Note: the PDK is modified. The flow below ran on ASAP7 with modified .lib files, in which the cells' delays, pin capacitances and power were randomly rescaled. The results are therefore not those of the original ASAP7. The other PDK files (.lef, .gds, wire RC) are unchanged.

$ cat src/rtl/pam_4_slicer_deser.sv
`default_nettype none
// ============================================================================
// Module      : pam_4_slicer_deser
// Description : PAM-4 receive slicer, symbol-to-word packer and one-entry
//               valid/ready output buffer with outlier and drop statistics.
// Revision    : 1.0 - initial release
// ============================================================================

module pam_4_slicer_deser #(
   parameter int SIGNAL_RESOLUTION = 10,
   parameter int SYMBOL_SEPERATION = 56,
   parameter int WORD_SYMBOLS      = 4,
   parameter int OUTLIER_THRESH    = 140
) (
   input  logic                                clk,
   input  logic                                rstn,
   input  logic signed [SIGNAL_RESOLUTION-1:0] voltage_level_in,
   input  logic                                voltage_level_in_valid,
   input  logic                                realign,
   output logic [1:0]                          symbol_out,
   output logic                                symbol_out_valid,
   output logic [2*WORD_SYMBOLS-1:0]           word_out,
   output logic                                word_out_valid,
   input  logic                                word_out_ready,
   output logic                                overflow,
   output logic [15:0]                         outlier_count,
   input  logic                                stats_clear
);

   localparam int WW = 2 * WORD_SYMBOLS;
   localparam int CW = $clog2(WORD_SYMBOLS + 1);

   localparam logic signed [SIGNAL_RESOLUTION-1:0] C_POS_SEP =
      SIGNAL_RESOLUTION'(SYMBOL_SEPERATION);
   localparam logic signed [SIGNAL_RESOLUTION-1:0] C_NEG_SEP =
      SIGNAL_RESOLUTION'(-SYMBOL_SEPERATION);
   localparam logic signed [SIGNAL_RESOLUTION-1:0] C_POS_OT  =
      SIGNAL_RESOLUTION'(OUTLIER_THRESH);
   localparam logic signed [SIGNAL_RESOLUTION-1:0] C_NEG_OT  =
      SIGNAL_RESOLUTION'(-OUTLIER_THRESH);
   localparam logic [CW-1:0] C_LAST_IDX = CW'(WORD_SYMBOLS - 1);

   typedef enum logic [0:0] {
      ST_EMPTY = 1'b0,
      ST_FULL  = 1'b1
   } buf_state_t;

   // ------------------------------------------------------------------------
   // Stage 1: slicer and outlier statistics
   // ------------------------------------------------------------------------
   logic [1:0]  slice_sym;
   logic        is_outlier;
   logic [1:0]  sym_q, sym_d;
   logic        sym_valid_q, sym_valid_d;
   logic [15:0] outlier_q, outlier_d;

   // Exact threshold values fall into the upper symbol.
   always_comb begin
      slice_sym = 2'b00;
      if (voltage_level_in >= C_POS_SEP) begin
         slice_sym = 2'b11;
      end else if (!voltage_level_in[SIGNAL_RESOLUTION-1]) begin
         slice_sym = 2'b10;
      end else if (voltage_level_in >= C_NEG_SEP) begin
         slice_sym = 2'b01;
      end
   end

   assign is_outlier = (voltage_level_in >= C_POS_OT) ||
                       (voltage_level_in <= C_NEG_OT);

   always_comb begin
      sym_d       = sym_q;
      sym_valid_d = 1'b0;
      outlier_d   = outlier_q;
      if (voltage_level_in_valid) begin
         sym_d       = slice_sym;
         sym_valid_d = 1'b1;
      end
      if (stats_clear) begin
         outlier_d = '0;
      end else if (voltage_level_in_valid && is_outlier &&
                   (outlier_q != 16'hFFFF)) begin
         outlier_d = outlier_q + 16'd1;
      end
   end

   always_ff @(posedge clk) begin
      if (!rstn) begin
         sym_q       <= '0;
         sym_valid_q <= 1'b0;
         outlier_q   <= '0;
      end else begin
         sym_q       <= sym_d;
         sym_valid_q <= sym_valid_d;
         outlier_q   <= outlier_d;
      end
   end

   assign symbol_out       = sym_q;
   assign symbol_out_valid = sym_valid_q;
   assign outlier_count    = outlier_q;

   // ------------------------------------------------------------------------
   // Stage 2: packer; completed words are registered before the buffer
   // ------------------------------------------------------------------------
   logic [WW-1:0] shift_q, shift_d;
   logic [CW-1:0] cnt_q, cnt_d;
   logic          done_q, done_d;
   logic [WW-1:0] done_word_q, done_word_d;
   logic [WW-1:0] shift_base;
   logic [CW-1:0] cnt_base;
   logic [WW-1:0] shift_next;

   // realign wipes the partial word first, so a coincident symbol starts the new word.
   always_comb begin
      shift_base  = realign ? '0 : shift_q;
      cnt_base    = realign ? '0 : cnt_q;
      shift_next  = {shift_base[WW-3:0], sym_q};
      shift_d     = shift_base;
      cnt_d       = cnt_base;
      done_d      = 1'b0;
      done_word_d = done_word_q;
      if (sym_valid_q) begin
         if (cnt_base == C_LAST_IDX) begin
            done_d      = 1'b1;
            done_word_d = shift_next;
            shift_d     = '0;
            cnt_d       = '0;
         end else begin
            shift_d = shift_next;
            cnt_d   = cnt_base + CW'(1);
         end
      end
   end

   always_ff @(posedge clk) begin
      if (!rstn) begin
         shift_q     <= '0;
         cnt_q       <= '0;
         done_q      <= 1'b0;
         done_word_q <= '0;
      end else begin
         shift_q     <= shift_d;
         cnt_q       <= cnt_d;
         done_q      <= done_d;
         done_word_q <= done_word_d;
      end
   end

   // ------------------------------------------------------------------------
   // Output buffer
   // ------------------------------------------------------------------------
   buf_state_t    state_q, state_d;
   logic [WW-1:0] word_q, word_d;
   logic          overflow_q, overflow_d;

   always_ff @(posedge clk) begin
      if (!rstn) begin
         state_q    <= ST_EMPTY;
         word_q     <= '0;
         overflow_q <= 1'b0;
      end else begin
         state_q    <= state_d;
         word_q     <= word_d;
         overflow_q <= overflow_d;
      end
   end

   always_comb begin
      state_d    = state_q;
      word_d     = word_q;
      overflow_d = overflow_q;
      case (state_q)
         ST_EMPTY: begin
            if (done_q) begin
               word_d  = done_word_q;
               state_d = ST_FULL;
            end
         end
         ST_FULL: begin
            if (done_q) begin
               // A stalled consumer keeps the held word; the new one is lost.
               if (word_out_ready) begin
                  word_d = done_word_q;
               end else begin
                  overflow_d = 1'b1;
               end
            end else if (word_out_ready) begin
               state_d = ST_EMPTY;
            end
         end
         default: begin
            state_d = ST_EMPTY;
         end
      endcase
      if (stats_clear) begin
         overflow_d = 1'b0;
      end
   end

   assign word_out       = word_q;
   assign word_out_valid = (state_q == ST_FULL);
   assign overflow       = overflow_q;

endmodule

`default_nettype wire
$ cat config.mk
export PLATFORM = asap7
export DESIGN_NAME = pam_4_slicer_deser
export DESIGN_NICKNAME = d
export VERILOG_FILES = /design/src/rtl/pam_4_slicer_deser.sv
export SDC_FILE = /design/constraint.sdc
export NUM_CORES = 1
export LEC_CHECK = 0
export BUFFER_PORTS_ARGS = -buffer_cell BUFx2_ASAP7_75t_R
export CAP_MARGIN = 20
export CORE_UTILIZATION = 47
export CORNER = TC
export DETAILED_ROUTE_END_ITERATION = 10
export PLACE_DENSITY = 0.76
export SLEW_MARGIN = 20
export SYNTH_ARGS = -nofsm -noshare
export SYNTH_HDL_FRONTEND = slang
export SYNTH_SLANG_ARGS = --single-unit
export TC_NLDM_LIB_FILES = /design/modified/asap7sc7p5t_AO_RVT_TT_nldm_211120.lib /design/modified/asap7sc7p5t_INVBUF_RVT_TT_nldm_220122.lib /design/modified/asap7sc7p5t_OA_RVT_TT_nldm_211120.lib /design/modified/asap7sc7p5t_SIMPLE_RVT_TT_nldm_211120.lib /design/modified/asap7sc7p5t_SEQ_RVT_TT_nldm_220123.lib
$ cat constraint.sdc
# times in ps, capacitances in fF
create_clock -name clk -period 550 [get_ports clk]
set_input_delay 27.5 -clock clk [delete_from_list [all_inputs] [get_ports clk]]
set_output_delay 27.5 -clock clk [all_outputs]
set_load 0.5 [all_outputs]
$ cat asap7_excerpts/config.mk
# Some lines of asap7/config.mk
# A value set with ?= is a default, which the design's own settings replace.
export DONT_USE_CELLS          = *x1p*_ASAP7* *xp*_ASAP7*
export DONT_USE_CELLS          += SDF* ICG*
export IO_PLACER_H             ?= M4
export IO_PLACER_V             ?= M5
export PLACE_DENSITY ?= 0.60
export MIN_ROUTING_LAYER       ?= M2
export MIN_CLK_ROUTING_LAYER   ?= M4
export MAX_ROUTING_LAYER       ?= M7
$ cat asap7_excerpts/tech.lef
# Some lines of asap7/lef/asap7_tech_1x_201209.lef
LAYER M1
  TYPE ROUTING ;
  DIRECTION VERTICAL ;
  PITCH 0.036 ;
  WIDTH 0.018 ;
END M1
LAYER M2
  TYPE ROUTING ;
  DIRECTION HORIZONTAL ;
  WIDTH 0.018 ;
  PITCH 0.045 0.036 ;
END M2
LAYER M3
  TYPE ROUTING ;
  DIRECTION VERTICAL ;
  PITCH 0.036 ;
  WIDTH 0.018 ;
END M3
LAYER M4
  TYPE ROUTING ;
  DIRECTION HORIZONTAL ;
  PITCH 0.048 ;
  WIDTH 0.024 ;
END M4
LAYER M5
  TYPE ROUTING ;
  DIRECTION VERTICAL ;
  PITCH 0.048 ;
  WIDTH 0.024 ;
END M5
LAYER M6
  TYPE ROUTING ;
  DIRECTION HORIZONTAL ;
  PITCH 0.064 ;
  WIDTH 0.032 ;
END M6
LAYER M7
  TYPE ROUTING ;
  DIRECTION VERTICAL ;
  PITCH 0.064 ;
  WIDTH 0.032 ;
  TYPE ROUTING ;
  DIRECTION VERTICAL ;
END M7
# Some lines of asap7/lef/asap7sc7p5t_28_R_1x_220121a.lef
SITE asap7sc7p5t
  CLASS CORE ;
  SIZE 0.054 BY 0.270 ;
END asap7sc7p5t
$ cat asap7_excerpts/setRC.tcl
# Some lines of asap7/setRC.tcl
# kohm/um and fF/um, for estimates until the routed wires are extracted.
set_layer_rc -layer M2 -resistance 4.62311E-02 -capacitance 1.84542E-01
set_layer_rc -layer M3 -resistance 3.63251E-02 -capacitance 1.53955E-01
set_layer_rc -layer M4 -resistance 2.03083E-02 -capacitance 1.89434E-01
set_layer_rc -layer M5 -resistance 1.93005E-02 -capacitance 1.71593E-01
set_layer_rc -layer M6 -resistance 1.18619E-02 -capacitance 1.76146E-01
set_layer_rc -layer M7 -resistance 1.25311E-02 -capacitance 1.47030E-01
set_wire_rc -signal -resistance 3.23151E-02 -capacitance 1.73323E-01
set_wire_rc -clock -resistance 5.13971E-02 -capacitance 1.44549E-01
$ cat asap7_excerpts/modified/cells.lib
/* Modified .lib (not the original ASAP7 values) */
/* Excerpt of the modified library that the flow read. Cells: for some kinds of gate, the type with
   the most instances after synthesis of the first run. Some cells of the worst setup path after
   layout of the first run are included. Delay tables are given for some arcs of that path, cut to
   the rows and columns near its slews and loads. The other tables are samples, cut to their first
   index points. All files have the units and conditions of the first. Everything else is left out.
   */
/* /design/modified/asap7sc7p5t_AO_RVT_TT_nldm_211120.lib (modified) */
library (asap7sc7p5t_AO_RVT_TT_nldm_211120) {
  delay_model : table_lookup;
  capacitive_load_unit (1,ff);
  leakage_power_unit : "1pW";
  time_unit : "1ps";
  voltage_unit : "1V";
  input_threshold_pct_fall : 50;
  input_threshold_pct_rise : 50;
  nom_voltage : 0.7;
  output_threshold_pct_fall : 50;
  output_threshold_pct_rise : 50;
  slew_lower_threshold_pct_fall : 10;
  slew_lower_threshold_pct_rise : 10;
  slew_upper_threshold_pct_fall : 90;
  slew_upper_threshold_pct_rise : 90;
  lu_table_template (delay_template_7x7_x1) {
    variable_1 : input_net_transition;
    variable_2 : total_output_net_capacitance;
  }
  cell (AO21x1_ASAP7_75t_R) {
    area : 0.08748;
    leakage_power () {
      value : 88.5731;
    }
    pin (Y) {
      direction : output;
      function : "(A1 * A2) + (B)";
      timing () {
        related_pin : "A2";
        timing_sense : positive_unate;
        timing_type : combinational;
        cell_rise (delay_template_7x7_x1) {
          index_1 ("10, 20, 40");
          index_2 ("0.72, 1.44");
          values ( \
            "26.7606, 31.5707", \
            "30.9857, 35.7783", \
            "36.8418, 41.7608" \
          );
        }
      }
    }
    pin (A1) {
      direction : input;
      capacitance : 0.522663;
      rise_capacitance : 0.522663;
      fall_capacitance : 0.51463;
    }
    pin (A2) {
      direction : input;
      capacitance : 0.535819;
      rise_capacitance : 0.535819;
      fall_capacitance : 0.535433;
    }
    pin (B) {
      direction : input;
      capacitance : 0.536493;
      rise_capacitance : 0.530639;
      fall_capacitance : 0.536493;
    }
  }
}
/* /design/modified/asap7sc7p5t_INVBUF_RVT_TT_nldm_220122.lib (modified) */
library (asap7sc7p5t_INVBUF_RVT_TT_nldm_211120) {
  lu_table_template (delay_template_7x7_x1) {
    variable_1 : input_net_transition;
    variable_2 : total_output_net_capacitance;
  }
  power_lut_template (power_template_7x7_x1) {
    variable_1 : input_transition_time;
    variable_2 : total_output_net_capacitance;
  }
  cell (BUFx2_ASAP7_75t_R) {
    area : 0.0729;
    leakage_power () {
      value : 66.8487;
    }
    pin (Y) {
      direction : output;
      function : "A";
      timing () {
        related_pin : "A";
        timing_sense : positive_unate;
        timing_type : combinational;
        cell_rise (delay_template_7x7_x1) {
          index_1 ("5, 10, 20");
          index_2 ("1.44, 2.88");
          values ( \
            "28.1081, 33.6113", \
            "31.0586, 36.4462", \
            "36.4206, 41.8446" \
          );
        }
      }
    }
    pin (A) {
      direction : input;
      capacitance : 0.667849;
      rise_capacitance : 0.667849;
      fall_capacitance : 0.667787;
    }
  }
  cell (INVx1_ASAP7_75t_R) {
    area : 0.04374;
    leakage_power () {
      value : 24.5562;
    }
    pin (Y) {
      direction : output;
      function : "!A";
      timing () {
        related_pin : "A";
        timing_sense : negative_unate;
        timing_type : combinational;
        cell_rise (delay_template_7x7_x1) {
          index_1 ("5, 10");
          index_2 ("0.72, 1.44, 2.88");
          values ( \
            "6.35458, 9.05395, 14.3295", \
            "8.00341, 10.6866, 15.9279" \
          );
        }
      }
      internal_power () {
        related_pin : "A";
        rise_power (power_template_7x7_x1) {
          index_1 ("5, 10");
          index_2 ("0.72, 1.44");
          values ( \
            "0.0741614, 0.0761018", \
            "0.0709046, 0.0727352" \
          );
        }
      }
    }
    pin (A) {
      direction : input;
      capacitance : 0.836903;
      rise_capacitance : 0.836903;
      fall_capacitance : 0.836523;
    }
  }
}
/* /design/modified/asap7sc7p5t_OA_RVT_TT_nldm_211120.lib (modified) */
library (asap7sc7p5t_OA_RVT_TT_nldm_211120) {
  lu_table_template (delay_template_7x7_x1) {
    variable_1 : input_net_transition;
    variable_2 : total_output_net_capacitance;
  }
  power_lut_template (power_template_7x7_x1) {
    variable_1 : input_transition_time;
    variable_2 : total_output_net_capacitance;
  }
  cell (OA211x2_ASAP7_75t_R) {
    area : 0.11664;
    leakage_power () {
      value : 53.8716;
    }
    pin (Y) {
      direction : output;
      function : "(A1 * B * C) + (A2 * B * C)";
      timing () {
        related_pin : "A1";
        timing_sense : positive_unate;
        timing_type : combinational;
        cell_rise (delay_template_7x7_x1) {
          index_1 ("5, 10, 20");
          index_2 ("1.44, 2.88, 5.76");
          values ( \
            "29.9566, 34.724, 42.6837", \
            "31.5611, 36.3345, 44.2848", \
            "35.0855, 39.8416, 47.7685" \
          );
        }
      }
      internal_power () {
        related_pin : "C";
        when : "(!A1 * A2 * B)";
        rise_power (power_template_7x7_x1) {
          index_1 ("5, 10");
          index_2 ("1.44, 2.88, 5.76");
          values ( \
            "0.202521, 0.209173, 0.217672", \
            "0.200399, 0.207201, 0.216285" \
          );
        }
      }
    }
    pin (A1) {
      direction : input;
      capacitance : 0.551544;
      rise_capacitance : 0.545929;
      fall_capacitance : 0.551544;
    }
    pin (A2) {
      direction : input;
      capacitance : 0.584106;
      rise_capacitance : 0.583816;
      fall_capacitance : 0.584106;
    }
    pin (B) {
      direction : input;
      capacitance : 0.445008;
      rise_capacitance : 0.445008;
      fall_capacitance : 0.43793;
    }
    pin (C) {
      direction : input;
      capacitance : 0.457033;
      rise_capacitance : 0.457033;
      fall_capacitance : 0.447317;
    }
  }
}
/* /design/modified/asap7sc7p5t_SIMPLE_RVT_TT_nldm_211120.lib (modified) */
library (asap7sc7p5t_SIMPLE_RVT_TT_nldm_211120) {
  lu_table_template (delay_template_7x7_x1) {
    variable_1 : input_net_transition;
    variable_2 : total_output_net_capacitance;
  }
  cell (AND3x1_ASAP7_75t_R) {
    area : 0.08748;
    leakage_power () {
      value : 56.4256;
    }
    pin (Y) {
      direction : output;
      function : "(A * B * C)";
    }
    pin (A) {
      direction : input;
      capacitance : 0.748989;
      rise_capacitance : 0.74816;
      fall_capacitance : 0.748989;
    }
    pin (B) {
      direction : input;
      capacitance : 0.702329;
      rise_capacitance : 0.702329;
      fall_capacitance : 0.687198;
    }
    pin (C) {
      direction : input;
      capacitance : 0.701408;
      rise_capacitance : 0.701408;
      fall_capacitance : 0.684882;
    }
  }
  cell (AND3x2_ASAP7_75t_R) {
    area : 0.10206;
    pin (Y) {
      direction : output;
      function : "(A * B * C)";
      timing () {
        related_pin : "C";
        timing_sense : positive_unate;
        timing_type : combinational;
        cell_rise (delay_template_7x7_x1) {
          index_1 ("20, 40, 80");
          index_2 ("1.44, 2.88");
          values ( \
            "42.4704, 48.2124", \
            "46.795, 52.6025", \
            "53.6278, 59.5738" \
          );
        }
      }
    }
    pin (A) {
      direction : input;
      capacitance : 0.749882;
      rise_capacitance : 0.748241;
      fall_capacitance : 0.749882;
    }
    pin (B) {
      direction : input;
      capacitance : 0.699522;
      rise_capacitance : 0.699522;
      fall_capacitance : 0.684999;
    }
    pin (C) {
      direction : input;
      capacitance : 0.741825;
      rise_capacitance : 0.741825;
      fall_capacitance : 0.72627;
    }
  }
  cell (AND4x2_ASAP7_75t_R) {
    area : 0.11664;
    pin (Y) {
      direction : output;
      function : "(A * B * C * D)";
      timing () {
        related_pin : "C";
        timing_sense : positive_unate;
        timing_type : combinational;
        cell_rise (delay_template_7x7_x1) {
          index_1 ("20, 40, 80, 160");
          index_2 ("1.44, 2.88, 5.76, 11.52");
          values ( \
            "52.072, 58.516, 68.9812, 86.6936", \
            "56.856, 63.2876, 73.6694, 91.4148", \
            "64.7724, 71.3939, 82.1099, 100.062", \
            "77.4236, 84.3348, 95.2245, 113.448" \
          );
        }
      }
    }
    pin (A) {
      direction : input;
      capacitance : 0.75451;
      rise_capacitance : 0.75328;
      fall_capacitance : 0.75451;
    }
    pin (B) {
      direction : input;
      capacitance : 0.699967;
      rise_capacitance : 0.699967;
      fall_capacitance : 0.686082;
    }
    pin (C) {
      direction : input;
      capacitance : 0.696827;
      rise_capacitance : 0.696827;
      fall_capacitance : 0.681271;
    }
    pin (D) {
      direction : input;
      capacitance : 0.718586;
      rise_capacitance : 0.718586;
      fall_capacitance : 0.702473;
    }
  }
  cell (NAND2x1_ASAP7_75t_R) {
    area : 0.08748;
    leakage_power () {
      value : 44.7054;
    }
    pin (Y) {
      direction : output;
      function : "(!A) + (!B)";
      timing () {
        related_pin : "A";
        timing_sense : negative_unate;
        timing_type : combinational;
        cell_rise (delay_template_7x7_x1) {
          index_1 ("5, 10, 20");
          index_2 ("0.72, 1.44, 2.88");
          values ( \
            "13.0751, 16.81, 24.0947", \
            "15.2365, 19.094, 26.3544", \
            "19.8459, 23.6307, 30.981" \
          );
        }
      }
    }
    pin (A) {
      direction : input;
      capacitance : 1.42586;
      rise_capacitance : 1.42586;
      fall_capacitance : 1.37372;
    }
    pin (B) {
      direction : input;
      capacitance : 1.42608;
      rise_capacitance : 1.42393;
      fall_capacitance : 1.42608;
    }
  }
  cell (NOR2x1_ASAP7_75t_R) {
    area : 0.08748;
    leakage_power () {
      value : 61.5471;
    }
    pin (Y) {
      direction : output;
      function : "(!A * !B)";
    }
    pin (A) {
      direction : input;
      capacitance : 1.23167;
      rise_capacitance : 1.1854;
      fall_capacitance : 1.23167;
    }
    pin (B) {
      direction : input;
      capacitance : 1.25113;
      rise_capacitance : 1.25113;
      fall_capacitance : 1.24809;
    }
  }
  cell (NOR2x2_ASAP7_75t_R) {
    area : 0.1458;
    pin (Y) {
      direction : output;
      function : "(!A * !B)";
      timing () {
        related_pin : "A";
        timing_sense : negative_unate;
        timing_type : combinational;
        cell_rise (delay_template_7x7_x1) {
          index_1 ("10, 20, 40");
          index_2 ("1.44, 2.88, 5.76");
          values ( \
            "19.0215, 24.0837, 34.0287", \
            "23.1582, 28.8123, 38.8325", \
            "28.6794, 35.4668, 47.3203" \
          );
        }
      }
    }
    pin (A) {
      direction : input;
      capacitance : 2.37487;
      rise_capacitance : 2.29105;
      fall_capacitance : 2.37487;
    }
    pin (B) {
      direction : input;
      capacitance : 2.52252;
      rise_capacitance : 2.52252;
      fall_capacitance : 2.51353;
    }
  }
  cell (OR3x1_ASAP7_75t_R) {
    area : 0.08748;
    leakage_power () {
      value : 37.5389;
    }
    pin (Y) {
      direction : output;
      function : "(A) + (B) + (C)";
    }
    pin (A) {
      direction : input;
      capacitance : 0.621084;
      rise_capacitance : 0.621084;
      fall_capacitance : 0.618883;
    }
    pin (B) {
      direction : input;
      capacitance : 0.580715;
      rise_capacitance : 0.56883;
      fall_capacitance : 0.580715;
    }
    pin (C) {
      direction : input;
      capacitance : 0.581015;
      rise_capacitance : 0.568022;
      fall_capacitance : 0.581015;
    }
  }
  cell (OR4x2_ASAP7_75t_R) {
    area : 0.11664;
    pin (Y) {
      direction : output;
      function : "(A) + (B) + (C) + (D)";
      timing () {
        related_pin : "A";
        timing_sense : positive_unate;
        timing_type : combinational;
        cell_fall (delay_template_7x7_x1) {
          index_1 ("80, 160, 320");
          index_2 ("2.88, 5.76, 11.52");
          values ( \
            "60.2207, 67.0982, 78.34", \
            "74.8609, 81.9202, 93.3841", \
            "96.6326, 104.128, 115.831" \
          );
        }
      }
    }
    pin (A) {
      direction : input;
      capacitance : 0.623965;
      rise_capacitance : 0.623965;
      fall_capacitance : 0.622899;
    }
    pin (B) {
      direction : input;
      capacitance : 0.579156;
      rise_capacitance : 0.566851;
      fall_capacitance : 0.579156;
    }
    pin (C) {
      direction : input;
      capacitance : 0.57574;
      rise_capacitance : 0.563792;
      fall_capacitance : 0.57574;
    }
    pin (D) {
      direction : input;
      capacitance : 0.594025;
      rise_capacitance : 0.581107;
      fall_capacitance : 0.594025;
    }
  }
}
/* /design/modified/asap7sc7p5t_SEQ_RVT_TT_nldm_220123.lib (modified) */
library (asap7sc7p5t_SEQ_RVT_TT_nldm_220123) {
  lu_table_template (delay_template_7x7) {
    variable_1 : input_net_transition;
    variable_2 : total_output_net_capacitance;
  }
  power_lut_template (passive_power_template_7x1) {
    variable_1 : input_transition_time;
  }
  cell (DFFHQNx1_ASAP7_75t_R) {
    area : 0.2916;
    leakage_power () {
      value : 110.274;
    }
    pin (QN) {
      direction : output;
      function : "IQN";
      timing () {
        related_pin : "CLK";
        timing_sense : non_unate;
        timing_type : rising_edge;
        cell_fall (delay_template_7x7) {
          index_1 ("40, 80");
          index_2 ("2.88, 5.76, 11.52, 23.04");
          values ( \
            "117.594, 138.604, 173.5, 237.979", \
            "130.676, 151.699, 186.581, 251.06" \
          );
        }
      }
    }
    pin (CLK) {
      direction : input;
      capacitance : 0.531704;
      rise_capacitance : 0.531403;
      fall_capacitance : 0.531704;
      internal_power () {
        when : "(!D * !QN)";
        fall_power (passive_power_template_7x1) {
          index_1 ("5, 10, 20");
          values ( \
            "0.516453, 0.513365, 0.508055" \
          );
        }
      }
    }
    pin (D) {
      direction : input;
      capacitance : 0.625881;
      rise_capacitance : 0.625881;
      fall_capacitance : 0.622391;
    }
    ff (IQN,IQNN) {
      clocked_on : "CLK";
      next_state : "!D";
    }
  }
}
# results with the modified .lib
* Word level (Yosys, flattened, before mapping)
Cells that the tools add are included.
** Word-level totals
- Bits of input ports :: 16
- Flip-flop bits (word level) :: 47
- Word-level logic and storage cells :: 51
- Output and inout port bits :: 29
** Operators by class
- Bitwise gates (word level) :: 3
- Reduce and logical (&&, ||, !) cells :: 8
- Mux-type cells :: 19
- Add/sub/neg operators :: 2
- Equal/unequal tests :: 5
- Magnitude comparators :: 4
** Operators by type and width (number)
- $mux 8 :: 3
- $ge 10x7->1 const B :: 2
- $mux 6 :: 3
- $add 16x1->16 const B :: 1
- $ne 16x16->1 const B :: 1
- $pmux 8 s2 :: 1
- $ge 10x9->1 const B :: 1
- $le 10x9->1 const B :: 1
- $mux 3 :: 3
- $mux 1 :: 6
- $ne 2x2->1 const B :: 3
- $reduce_and 3->1 :: 2
- $mux 2 :: 2
- $reduce_and 2->1 :: 2
- $add 3x1->3 const B :: 1
- $eq 3x2->1 const B :: 1
- $not 1->1 :: 3
- $logic_and 1x1->1 :: 2
- $pmux 1 s2 :: 1
- $reduce_or 2->1 :: 1
- $logic_or 1x1->1 :: 1

* Depth between registers and ports, before layout
Gate-level depths: netlist of the first run.
- Word-level depth :: 4
- Gate-level depth with buffers :: 6
- Mapped depth without buffers :: 5

* Worst setup path after synthesis of the first run
Ideal clock, no wire load.
- Path kind :: register to register
- Start point :: register outlier_q[0], in the netlist outlier_count[0]
- End point :: register outlier_q[10], in the netlist outlier_count[10]
- Data arrival time :: 352.6 ps
- Clock period less this slack :: 388.2 ps
- Path slack :: 161.8 ps
- Cell stages (with the launch flop) :: 6
- Required time :: 514.4 ps
- Setup time :: 35.6 ps
- Path buffers :: 0
- Path through :: DFFHQNx1 OR4x2 NOR2x2 AND4x2 AO21x1 AND3x2
** On the way
- Longest elaborated chain between the ends :: 2
- Elaborated cells on any way between the ends :: 3
- Those cells by class :: add/sub (1); eq/ne (1); reduce/logical (1)
** RTL lines
- start: declaration :: RTL line 55 : logic [15:0] outlier_q, outlier_d;
- start signal: assignment :: RTL line 96 : outlier_q <= outlier_d;
- parallel branches: the longest is 2 deep, another holds $add 16x1->16
Parallel ways; which one is timed is not known.
A chain may end at the register's enable or synchronous reset.

* Final worst setup path of the first run
Same ends and word-level chain as after synthesis.

* Use of the excerpt's cells after synthesis of the first run
** Cells by type
- DFFHQNx1 :: number 47, total area 13.705 sq um
- INVx1 :: number 43, total area 1.881 sq um
- OA211x2 :: number 20, total area 2.333 sq um
- NAND2x1 :: number 19, total area 1.662 sq um
- AND3x1 :: number 18, total area 1.575 sq um
- OR3x1 :: number 15, total area 1.312 sq um
- AO21x1 :: number 8, total area 0.700 sq um
- BUFx2 :: number 7, total area 0.510 sq um
- NOR2x1 :: number 6, total area 0.525 sq um
- NOR2x2 :: number 4, total area 0.583 sq um
- AND3x2 :: number 3, total area 0.306 sq um
- OR4x2 :: number 2, total area 0.233 sq um
- AND4x2 :: number 1, total area 0.117 sq um
- other types (21) :: number 60, total area 7.188 sq um
- all cells :: number 253, total area 32.630 sq um

* Slew, load and delay along the final worst setup path of the first run
With extracted wires. A load is pins plus wire; the timer also models wire resistance, so a delay can differ from the table's value at that load.
** Start of the path
- Path kind :: register to register
- Clock arrival at the launching flip-flop :: 98.8 ps
** Arcs
- DFFHQNx1 :: arc CLK to QN, edge in and out rise to fall, input wire delay 0.0 ps, slew at the input 68.9 ps, output load 5.81 fF, cell delay 148.2 ps, arrival at the output 247.1 ps
- OR4x2 :: arc A to Y, edge in and out fall to fall, input wire delay 0.2 ps, slew at the input 92.4 ps, output load 5.07 fF, cell delay 67.5 ps, arrival at the output 314.8 ps
- NOR2x2 :: arc A to Y, edge in and out fall to rise, input wire delay 0.6 ps, slew at the input 30.5 ps, output load 3.89 fF, cell delay 36.1 ps, arrival at the output 351.4 ps
- AND4x2 :: arc C to Y, edge in and out rise to rise, input wire delay 0.2 ps, slew at the input 46.2 ps, output load 4.03 fF, cell delay 68.6 ps, arrival at the output 420.2 ps
- AO21x1 :: arc A2 to Y, edge in and out rise to rise, input wire delay 0.3 ps, slew at the input 39.7 ps, output load 0.90 fF, cell delay 38.0 ps, arrival at the output 458.4 ps
- AND3x2 :: arc C to Y, edge in and out rise to rise, input wire delay 0.1 ps, slew at the input 21.0 ps, output load 0.68 fF, cell delay 39.7 ps, arrival at the output 498.1 ps
** At the end point
- Data arrival time :: 498.2 ps
- Required time :: 629.3 ps
- Path slack :: 131.1 ps

# results with the modified .lib
==> results by group, run 1 <==
Power and ir drop
  – Sw Share: 27.6%
  – Power share of the combinational group: 9.4%
  – Clock group share of total power: 33.1%
  – Sequential share of power: 57.5%
  – Power per Cell Area: 4200 nW/um^2
  – VDD IR-drop max: 1.19 mV
  – Power Internal: 117 uW
  – Leak Pwr: 0.0171 uW
  – Overall power: 161 uW
  – Psw: 44.5 uW

GRT
  – Vias in the first global route: 2158
  – M3 usage: 11.8%
  – Gr usage total: 6.27%
  – First-pass GRT wire length: 912 um
  – M2 Use GR: 14.3%
  – Largest net degree at the start of global routing: 32
  – Busiest grt layer: M2
  – Global Route M4 Usage: 2.54%
  – Congestion Overflow GR: 0

Critical path
  – Slowest cell on crit path: DFFHQNx1
  – Critical path type: flop to flop
  – Max Fanout on Critical Path: 7
  – Crit path required time: 629 ps
  – CP peak stage delay: 148 ps
  – Setup crit start: outlier_count[0]$_SDFFE_PP0P_
  – CP top delay family: simple AND/OR/NAND/NOR gates
  – FF-to-FF setup slack: 131 ps
  – Critical path capture point type: flop
  – R2R depth: 5
  – Cell Chain, Critical Path: OR4x2 > NOR2x2 > AND4x2 > AO21x1 > AND3x2
  – Worst r2r dst: outlier_count[10]$_SDFFE_PP0P_
  – Worst r2r src: outlier_count[0]$_SDFFE_PP0P_
  – CP bufs+invs: 0
  – End of the critical path: outlier_count[10]$_SDFFE_PP0P_
  – Startpoint types: flop
  – Critical Path Stages: 5
  – CP arrival: 498 ps

Route
  – Vias per cell: 6.19
  – DR WL/cell: 1.48 um
  – Vias after detailed routing: 2266
  – First-pass detailed-route iteration total: 4
  – Post-DRT Antenna Nets: 0
  – Detailed Route WL: 540 um
  – 1st-iter DRT viols: 103
  – Post-route DRC: 0

Floorplanning
  – IO Pins: 45
  – Starting Density: 48.8%
  – Die area: 107 um^2
  – DIE HEIGHT: 10.3 um
  – Core ar.: 66.9 um^2
  – DIE WIDTH: 10.3 um
  – Row count: 30

STA
  – Worst Max-Slew Pin Slew: 180 ps
  – Finish-stage setup viols: 0
  – Final Critical Period: 419 ps
  – Period utilisation layout: 76.2%
  – RSZ-0062 raised after global routing: false
  – FMAX: 2390 MHz
  – Clk_skew: 10.3 ps
  – Relative slew margins: 43.8%
  – Hold Violations, Final: 0
  – Sum Neg Setup Slack: 0 ps
  – Max-slew violations: 0

Yosys
  – Mapped Nets: 269
  – Post-Syn Area: 32.6 um^2
  – Seq cells post-synth: 47
  – Mean Syn Cell Area: 0.129 um^2
  – Prevailing post-synth register cell: DFFHQNx1
  – Seq/Total Area, Yosys: 42.0%
  – Number of synthesis warnings: 1
  – Post-synth cell types: 34
  – Async set-reset flop share out of synthesis: 0%
  – Cells after Synth: 253

Finish
  – Fin cells: 366
  – Nets@finish: 321
  – Share of layout cells above drive strength 1: 38.2%
  – Antenna diodes: 0
  – Final core utilization: 57.3%
  – Final Cell Area: 38.4 um^2
  – Area Overhead vs Synth: 17.6%

CTS
  – CTS Root Cell: BUFx2
  – Clock-pin slew on the worst setup and hold paths: 73 ps
  – Clock sink total: 47
  – CTS tree: done
  – Buffer depth of the longest clock path: 2
  – Clock Latency Late Sink: 101 ps
  – Setup repair bufs after CTS: 0
  – Num CTS Buffers: 5
  – Depth of the CTS H-tree: 2

Placed design
  – Dpl cells: 348
  – Dpl cell area: 36.8 um^2
  – GPL Wtd Cong: 0.567
  – # port buffers: 44
  – HPWL after DPL: 395 um

Run
  – Max-Cap Viols: 0

Min path
  – Hold Crit Class: input port to flop

Outcome
  – Status: complete, no violations
-- worst reg2reg max path, delay by kind of cell, from the launching register on --
kind            cells  stage delay [ps]
simple gates        4              213
compound gates      1               38
flops               1              148
-- layout make-up --
| type | count | area (um^2) |
|---|---|---|
| Sequential cell | 47 | 13.7 |
| Timing Repair Buffer | 55 | 4.02 |
| Multi-Input combinational cell | 153 | 16.2 |
| Fill cell | 383 | 28.6 |
| Inverter | 43 | 1.88 |
| Clock buffer | 8 | 0.787 |
| Tap cell | 60 | 1.75 |
-- placed cells by master, fill, tap and decap left out, drive strengths merged --
cell    instances
NOR2           10
AND4            3
OA211          20
NAND3           1
AND5            3
AND3           21
DFFHQN         47
AO31            3
INV            43
OR5             1
OA31            1
OR2             4
OR4            10
AND2            8
OA221           1
NAND2          19
AOI21           3
OR3            16
AO221           1
AO21           11
AOI211          1
OA21            3
OAI21          11
BUF            63
NOR3            2
-- sequential cells by signal (all words and copies together) (netlist names) --
name and count:
cnt_q 3, done_q 1, done_word_q 8, outlier_count 16, overflow 1, shift_q 6, symbol_out 2, symbol_out_valid 1
word_out 8, word_out_valid 1
-- worst min-delay path by stage --
stage / slack [ps] / from / end / depth (start not counted)
finish: 3 / rstn / shift_q[0]$_SDFF_PN0_ / 2
global route: 0.6 / rstn / shift_q[0]$_SDFF_PN0_ / 2
CTS: 2 / rstn / shift_q[0]$_SDFF_PN0_ / 2
detailed placement: 73 / word_out_ready / overflow$_SDFFE_PP0P_ / 3
global placement: 73 / word_out_ready / overflow$_SDFFE_PP0P_ / 3
floorplan: 35 / voltage_level_in_valid / symbol_out_valid$_SDFF_PN0_ / 1
-- repair_timing --
| item | 4_1_cts | 5_1_grt |
|---|---|---|
| hold buffers | 10 | 0 |
| endpoints found under the hold margin | 15 | 0 |
| gates resized for setup | 0 | 0 |
-- cells by family (layout without fill, tap and decap cells) --
kind of cell,after synthesis,count (layout),synth area share (%)
compound gates,55,55,20.7
buf+inv,53,106,8.31
flops,47,47,42.0
simple gates,98,98,29.0
-- routing by layer --
layer	share of wire, %	up-vias	wire length (um)
M1	-	971	-
M2	42	1168	229
M3	46	104	250
M4	8.1	23	44
M5	2.8	0	15
M6	0	0	0
M7	0	-	0
-- cells in the mapped netlist (3+ instances only) --
master,number,area [um^2]
AND3x1,18,1.57
AOI21x1,3,0.350
DFFHQNx1,47,13.7
AND3x2,3,0.306
AO21x1,8,0.700
AO21x2,3,0.306
OR4x1,8,0.816
BUFx2,7,0.510
INVx1,43,1.88
OAI21x1,11,1.28
AO31x2,3,0.700
AND5x1,3,0.350
NAND2x1,19,1.66
OA21x2,3,0.306
OR2x2,3,0.262
OA211x2,20,2.33
OR3x1,15,1.31
AND2x2,8,0.700
NOR2x1,6,0.525
NOR2x2,4,0.583
-- power by group through the flow --
| stage | sequential (uW) | clock, uW | combinational, uW |
|---|---|---|---|
| after floorplan | 96.6 | 0 | 10.6 |
| after CTS | 92.6 | 54.3 | 15.2 |
| after global placement | 96.5 | 0 | 14.1 |
| after global routing | 92.8 | 56.5 | 15.9 |
| after detailed placement | 96.6 | 0 | 14.2 |
| final | 92.6 | 53.3 | 15.2 |
-- stage by stage --
step           hold WS, ps  setup slack (ps)
6_report              2.76               131
4_1_cts               1.89               134
3_5_place_dp          73.1               148
5_1_grt              0.603               125
2_1_floorplan         35.2               162
3_3_place_gp          73.3               153
Power figures use the tool's default switching activity.
==> inputs of run 2 (changes only) <==
Settings changed: PLACE_DENSITY 0.76 to 0.79.
Clock period 550 ps to 345 ps, I/O delays scaled along.
# results with the modified .lib
==> run 2 against run 1 <==
  * The run now ends with negative setup slack unresolved
  * Clock skew grew 2.6 ps
  * First-iteration DRC count shrank 34%
  * Clock-buffer cell count shrank 1
  * Highest routed layer unchanged
  * Maximum frequency grew 14%
  * Sequential share of layout area shrank 4.2 points
  * Sequential power grew 59%
  * Largest power group unchanged
  * Register-to-register slack lost 150 ps
  * Non-clock buffer count grew 48
  * Cell count grew 13%
  * Combinational power grew 89%
==> results by group, run 2 (synthesis gave the netlist of run 1 again) <==
CTS
  – Depth of the CTS H-tree: 2 (unchanged)
  – Clock Latency Late Sink: 107 ps (was 101 ps)
  – CTS Root Cell: BUFx2 (unchanged)
  – Num CTS Buffers: 5 (unchanged)
  – Clock-pin slew on the worst setup and hold paths: 83 ps (was 73 ps)
  – Clock sink total: 47 (unchanged)
  – CTS tree: done (unchanged)
  – Buffer depth of the longest clock path: 2 (unchanged)

Route
  – 1st-iter DRT viols: 68 (was 103)
  – Vias per cell: 6.20 (was 6.19)
  – Detailed Route WL: 628 um (was 540 um)
  – M4 wire len: 59 um (was 44 um)
  – M3 WL post-DR: 308 um (was 250 um)
  – DR WL/cell: 1.52 um (was 1.48 um)
  – Post-route M2 wirelength: 244 um (was 229 um)
  – Post-route DRC: 0 (unchanged)
  – Post-DRT Antenna Nets: 0 (unchanged)
  – Vias after detailed routing: 2567 (was 2266)
  – First-pass detailed-route iteration total: 3 (was 4)

Floorplanning
  – DIE WIDTH: 10.3 um (unchanged)
  – IO Pins: 45 (unchanged)
  – Row count: 30 (unchanged)
  – Core ar.: 66.9 um^2 (unchanged)
  – DIE HEIGHT: 10.3 um (unchanged)
  – Die area: 107 um^2 (unchanged)
  – Starting Density: 48.8% (unchanged)

Power and ir drop
  – Power per Cell Area: 6300 nW/um^2 (was 4200 nW/um^2)
  – Power share of the combinational group: 10.5% (was 9.4%)
  – Sw Share: 28.5% (was 27.6%)
  – Clock group share of total power: 35.8% (was 33.1%)
  – Leak Pwr: 0.0225 uW (was 0.0171 uW)
  – VDD IR-drop max: 2.29 mV (was 1.19 mV)
  – Sequential share of power: 53.8% (was 57.5%)
  – Psw: 78.1 uW (was 44.5 uW)
  – Power Internal: 196 uW (was 117 uW)

STA
  – Relative slew margins: 62.8% (was 43.8%)
  – Clk_skew: 12.9 ps (was 10.3 ps)
  – Fin worst setup slack: -22.7 ps (was 131 ps)
  – Finish-stage setup viols: 19 (was 0)
  – Max-slew violations: 0 (unchanged)
  – Sum Neg Setup Slack: -203 ps (was 0 ps)
  – Fin Hold WS: 4.42 ps (was 2.76 ps)
  – RSZ-0062 raised after global routing: true (was false)
  – Hold Violations, Final: 0 (unchanged)
  – Final Critical Period: 368 ps (was 419 ps)
  – Worst Max-Slew Pin Slew: 119 ps (was 180 ps)
  – Period utilisation layout: 107% (was 76.2%)
  – FMAX: 2720 MHz (was 2390 MHz)

GRT
  – Congestion Overflow GR: 0 (unchanged)
  – First-pass GRT wire length: 1020 um (was 912 um)
  – Gr usage total: 7.12% (was 6.27%)
  – Vias in the first global route: 2451 (was 2158)
  – Largest net degree at the start of global routing: 31 (was 32)

Finish
  – Most frequent cells in the layout: 54 x BUFx2, 47 x DFFHQNx1, 47 x BUFx3 (was 60 x BUFx2, 47 x DFFHQNx1, 43 x INVx1)
  – Final core utilization: 65.0% (was 57.3%)
  – FF/Latch Area: 13.7 um^2 (unchanged)
  – Multi-input gate area: 16.4 um^2 (was 16.2 um^2)
  – Antenna diodes: 0 (unchanged)
  – Max reg flops: 16 (unchanged)
  – Leading cell type in the layout, fill and taps excluded: BUFx2 (unchanged)
  – Area Overhead vs Synth: 33.2% (was 17.6%)
  – Fin cells: 414 (was 366)
  – Nets@finish: 369 (was 321)
  – Share of layout cells above drive strength 1: 49.7% (was 38.2%)
  – Fill count: 323 (was 383)

Critical path
  – CP peak stage delay: 118 ps (was 148 ps)
  – FF-to-FF setup slack: -23 ps (was 131 ps)
  – Crit path required time: 432 ps (was 629 ps)
  – CP arrival: 455 ps (was 498 ps)
  – Setup crit start: outlier_count[1]$_SDFFE_PP0P_ (was outlier_count[0]$_SDFFE_PP0P_)
  – Max Fanout on Critical Path: 4 (was 7)
  – R2R depth: 5 (unchanged)
  – Startpoint types: flop (unchanged)
  – Worst r2r dst: outlier_count[10]$_SDFFE_PP0P_ (unchanged)
  – Critical path type: flop to flop (unchanged)
  – Worst r2r src: outlier_count[1]$_SDFFE_PP0P_ (was outlier_count[0]$_SDFFE_PP0P_)
  – Slowest cell on crit path: DFFHQNx1 (unchanged)
  – Critical path capture point type: flop (unchanged)
  – Cell Chain, Critical Path: OR4x2 > NOR2x2 > AND4x2 > AO21x1 > AND3x2 (unchanged)
  – End of the critical path: outlier_count[10]$_SDFFE_PP0P_ (unchanged)

Outcome
  – Failing checks: negative setup slack
  – Status: finished, violations left (was complete, no violations)

Placed design
  – # port buffers: 44 (unchanged)
  – GPL Wtd Cong: 0.548 (was 0.567)
  – Pre-CTS setup slack: -6.46 ps (was 148 ps)
  – Dpl cells: 370 (was 348)
  – HPWL after DPL: 430 um (was 395 um)

Run
  – Max-Cap Viols: 0 (unchanged)

Min path
  – Hold Crit Class: input port to flop (unchanged)
[run 2: cell count changes in the layout (fill, tap and decap cells not counted), sizes merged]
cell / previous run / this run
BUF: 63 / 110
INV: 43 / 44
[run 2: worst min path at each step]
stage	slack [ps]	depth (start not counted)	from	endpoint
floorplan	25	1	voltage_level_in_valid	symbol_out_valid$_SDFF_PN0_
global placement	63	3	word_out_ready	overflow$_SDFFE_PP0P_
detailed placement	63	3	word_out_ready	overflow$_SDFFE_PP0P_
CTS	5	6	voltage_level_in[0]	outlier_count[15]$_SDFFE_PP0P_
global route	3	5	word_out_ready	word_out_valid$_SDFF_PN0_
finish	4	5	word_out_ready	word_out_valid$_SDFF_PN0_
[run 2: stage by stage]
stage          area [um^2]  power (uW)
6_report              43.5         274
5_1_grt               43.5         281
4_1_cts               42.3         274
3_5_place_dp          39.0         178
3_3_place_gp          39.0         178
2_1_floorplan         32.8         171
[run 2: worst max-delay path, delay by kind of cell (launching register included)]
kind            cells  cell delay, ps
simple gates        4             197
compound gates      1              35
flops               1             118
[run 2: layout make-up]
cell class | count | area share (%)
clock inverter | 1 | 0.201
multi-input combinational | 153 | 37.6
inverter | 43 | 4.69
timing repair buffer | 103 | 20.0
clock buffer | 7 | 1.98
sequential | 47 | 31.5
tap | 60 | 4.02
[run 2: power groups by stage]
stage               registers [uW]  clock network [uW]  logic, uW
floorplan                      154                   0       16.9
global placement               153                   0       24.3
detailed placement             153                   0       24.4
CTS                            147                98.3       28.2
global route                   148                 103       30.0
finish                         147                98.0       28.7
[run 2: per-layer routing]
layer  vias to the layer above  GRT usage [%]  share of wire (%)
M7                           -              0                  0
M4                          17           2.54                9.4
M3                         138           14.2                 49
M2                        1346           15.5                 39
M1                        1066              -                  -
M5                           0           2.26                2.5
M6                           0              0                  0
[run 2: timing repair]
| item | in CTS | in global routing |
|---|---|---|
| hold buffers | 17 | 0 |
| gates resized for setup | 11 | 19 |
| endpoints found under the hold margin | 40 | 0 |
| setup endpoints to repair | 25 | 36 |
| pin swaps | 17 | 9 |
| setup buffers | 9 | 10 |
==> inputs of run 3 (changes only) <==
Settings changed: BUFFER_PORTS_ARGS -buffer_cell BUFx2_ASAP7_75t_R to -buffer_cell BUFx3_ASAP7_75t_R, CTS_CLUSTER_SIZE from default to 25, PLACE_DENSITY 0.79 to default, PLACE_DENSITY_LB_ADDON from default to 0.1.
# results with the modified .lib
==> run 3 against run 2 <==
  * The run still ends with negative setup slack unresolved
  * First-iteration DRC count shrank 29%
  * Utilization rose by 0.35 points
  * Final area up 0.54%
  * Clock power is 4.3% lower
  * Setup slack better by 2.6 ps
  * Clock skew decreased by 0.58 ps
  * Die area did not move
  * Sequential cell count unchanged
==> results by group, run 3 (synthesis gave the netlist of run 1 again) <==
Route
  – Post-DRT Antenna Nets: 0 (unchanged)
  – 1st-iter DRT viols: 48 (was 68)
  – Detailed Route WL: 614 um (was 628 um)
  – Vias per cell: 6.08 (was 6.20)
  – Vias after detailed routing: 2509 (was 2567)
  – DR WL/cell: 1.49 um (was 1.52 um)
  – First-pass detailed-route iteration total: 3 (unchanged)
  – Post-route DRC: 0 (unchanged)

Placed design
  – # port buffers: 44 (unchanged)
  – Dpl cells: 366 (was 370)
  – HPWL after DPL: 434 um (was 430 um)
  – GPL Wtd Cong: 0.536 (was 0.548)
  – Pre-CTS setup slack: -9.00 ps (was -6.46 ps)

Outcome
  – Failing checks: negative setup slack (unchanged)
  – Status: finished, violations left (unchanged)

Power and ir drop
  – Clock group share of total power: 34.6% (was 35.8%)
  – Psw: 79.5 uW (was 78.1 uW)
  – Power Internal: 192 uW (was 196 uW)
  – Power share of the combinational group: 11.0% (was 10.5%)
  – VDD IR-drop max: 2.42 mV (was 2.29 mV)
  – Sequential share of power: 54.4% (was 53.8%)
  – Power per Cell Area: 6200 nW/um^2 (was 6300 nW/um^2)
  – Leak Pwr: 0.0229 uW (was 0.0225 uW)
  – Sw Share: 29.3% (was 28.5%)

Finish
  – Antenna diodes: 0 (unchanged)
  – Multi-input gate area: 16.5 um^2 (was 16.4 um^2)
  – Fill count: 379 (was 323)
  – FF/Latch Area: 13.7 um^2 (unchanged)
  – Fin cells: 413 (was 414)
  – Area Overhead vs Synth: 34.0% (was 33.2%)
  – Max reg flops: 16 (unchanged)
  – Most frequent cells in the layout: 74 x BUFx3, 47 x DFFHQNx1, 36 x INVx1 (was 54 x BUFx2, 47 x DFFHQNx1, 47 x BUFx3)
  – Share of layout cells above drive strength 1: 49.0% (was 49.7%)
  – Leading cell type in the layout, fill and taps excluded: BUFx3 (was BUFx2)
  – Final core utilization: 65.3% (was 65.0%)
  – Nets@finish: 368 (was 369)

STA
  – Period utilisation layout: 106% (was 107%)
  – Max-slew violations: 0 (unchanged)
  – Finish-stage setup viols: 19 (unchanged)
  – RSZ-0062 raised after global routing: true (unchanged)
  – Sum Neg Setup Slack: -149 ps (was -203 ps)
  – Relative slew margins: 62.7% (was 62.8%)
  – Clk_skew: 12.3 ps (was 12.9 ps)
  – Final Critical Period: 365 ps (was 368 ps)
  – Fin worst setup slack: -20.1 ps (was -22.7 ps)
  – FMAX: 2740 MHz (was 2720 MHz)
  – Worst Max-Slew Pin Slew: 119 ps (about the same)
  – Hold Violations, Final: 0 (unchanged)

Run
  – Max-Cap Viols: 0 (unchanged)

Critical path
  – Critical path type: flop to flop (unchanged)
  – Critical path capture point type: flop (unchanged)
  – Startpoint types: flop (unchanged)
  – Crit path required time: 430 ps (was 432 ps)
  – CP arrival: 450 ps (was 455 ps)
  – Max Fanout on Critical Path: 4 (unchanged)

CTS
  – Clock sink total: 47 (unchanged)
  – Depth of the CTS H-tree: 2 (unchanged)
  – Num CTS Buffers: 5 (unchanged)
  – CTS tree: done (unchanged)
  – Clock Latency Late Sink: 105 ps (was 107 ps)
  – Buffer depth of the longest clock path: 2 (unchanged)
  – CTS Root Cell: BUFx2 (unchanged)
  – Clock-pin slew on the worst setup and hold paths: 81 ps (was 83 ps)

GRT
  – Largest net degree at the start of global routing: 31 (unchanged)
  – Vias in the first global route: 2437 (was 2451)
  – Gr usage total: 7.43% (was 7.12%)
  – First-pass GRT wire length: 1050 um (was 1020 um)
  – Congestion Overflow GR: 0 (unchanged)

Floorplanning
  – DIE WIDTH: 10.3 um (unchanged)
  – Die area: 107 um^2 (unchanged)
  – Core ar.: 66.9 um^2 (unchanged)
  – DIE HEIGHT: 10.3 um (unchanged)
  – Starting Density: 48.8% (unchanged)
  – IO Pins: 45 (unchanged)
  – Row count: 30 (unchanged)

Min path
  – Hold Crit Class: input port to flop (unchanged)
[run 3: changes by cell type in the layout (fill, tap and decap cells not counted), sizes merged]
cell and delta:
NOR2 +1, BUF -2
[run 3: power groups by stage]
stage | registers, uW | clock network [uW] | logic (uW)
4_1_cts | 147 | 94.9 | 29.3
2_1_floorplan | 154 | 0 | 16.9
3_3_place_gp | 153 | 0 | 25.0
6_report | 147 | 93.8 | 29.9
3_5_place_dp | 153 | 0 | 25.2
5_1_grt | 148 | 100 | 31.5
[run 3: per-layer routing]
metal / vias up / global-route usage, % / routed length [um]
M6: 0 / 0 / 0
M1: 1065 / - / -
M7: - / 0 / 0
M5: 0 / 1.87 / 13
M4: 21 / 2.99 / 45
M2: 1315 / 16.8 / 263
M3: 108 / 14.5 / 292
[run 3: final timing paths]
kind	end	start	slack (ps)	cells after the start
worst max-delay path	outlier_count[10]$_SDFFE_PP0P_	outlier_count[2]$_SDFFE_PP0P_	-20	5
worst min-delay path	outlier_count[9]$_SDFFE_PP0P_	rstn	5	4
worst max register to register	outlier_count[10]$_SDFFE_PP0P_	outlier_count[2]$_SDFFE_PP0P_	-20	5
worst min register to register	cnt_q[2]$_SDFF_PN0_	cnt_q[2]$_SDFF_PN0_	105	2
[run 3: timing repair]
item,in CTS,in global routing
gates resized for setup,10,9
pin swaps,14,7
hold endpoints to repair,36,2
setup buffers,11,6
hold buffers,20,1
endpoints found under the setup margin,27,38
gates cloned,1,0
[run 3: critical path, stage by stage, from the launching register on]
cell and delay [ps]:
DFFHQNx1 119, OR4x2 55, NOR2x2 32, AND4x2 66, AO21x1 35, AND3x2 40
[run 3: metrics by stage]
| step | instance area [um^2] | hold WS [ps] | total power (uW) |
|---|---|---|---|
| detailed placement | 39.2 | 58.6 | 179 |
| global route | 43.7 | 0.420 | 279 |
| finish | 43.7 | 4.65 | 271 |
| global placement | 39.2 | 58.6 | 178 |
| CTS | 42.9 | 0.946 | 272 |
| floorplan | 32.8 | 24.9 | 171 |
[run 3: final cells by class]
class / count / area share (%)
Multi-Input combinational cell: 154 / 37.8
Sequential cell: 47 / 31.4
Timing Repair Buffer: 101 / 20.3
Inverter: 43 / 4.60
Tap cell: 60 / 4.00
Clock buffer: 7 / 1.73
Clock inverter: 1 / 0.233
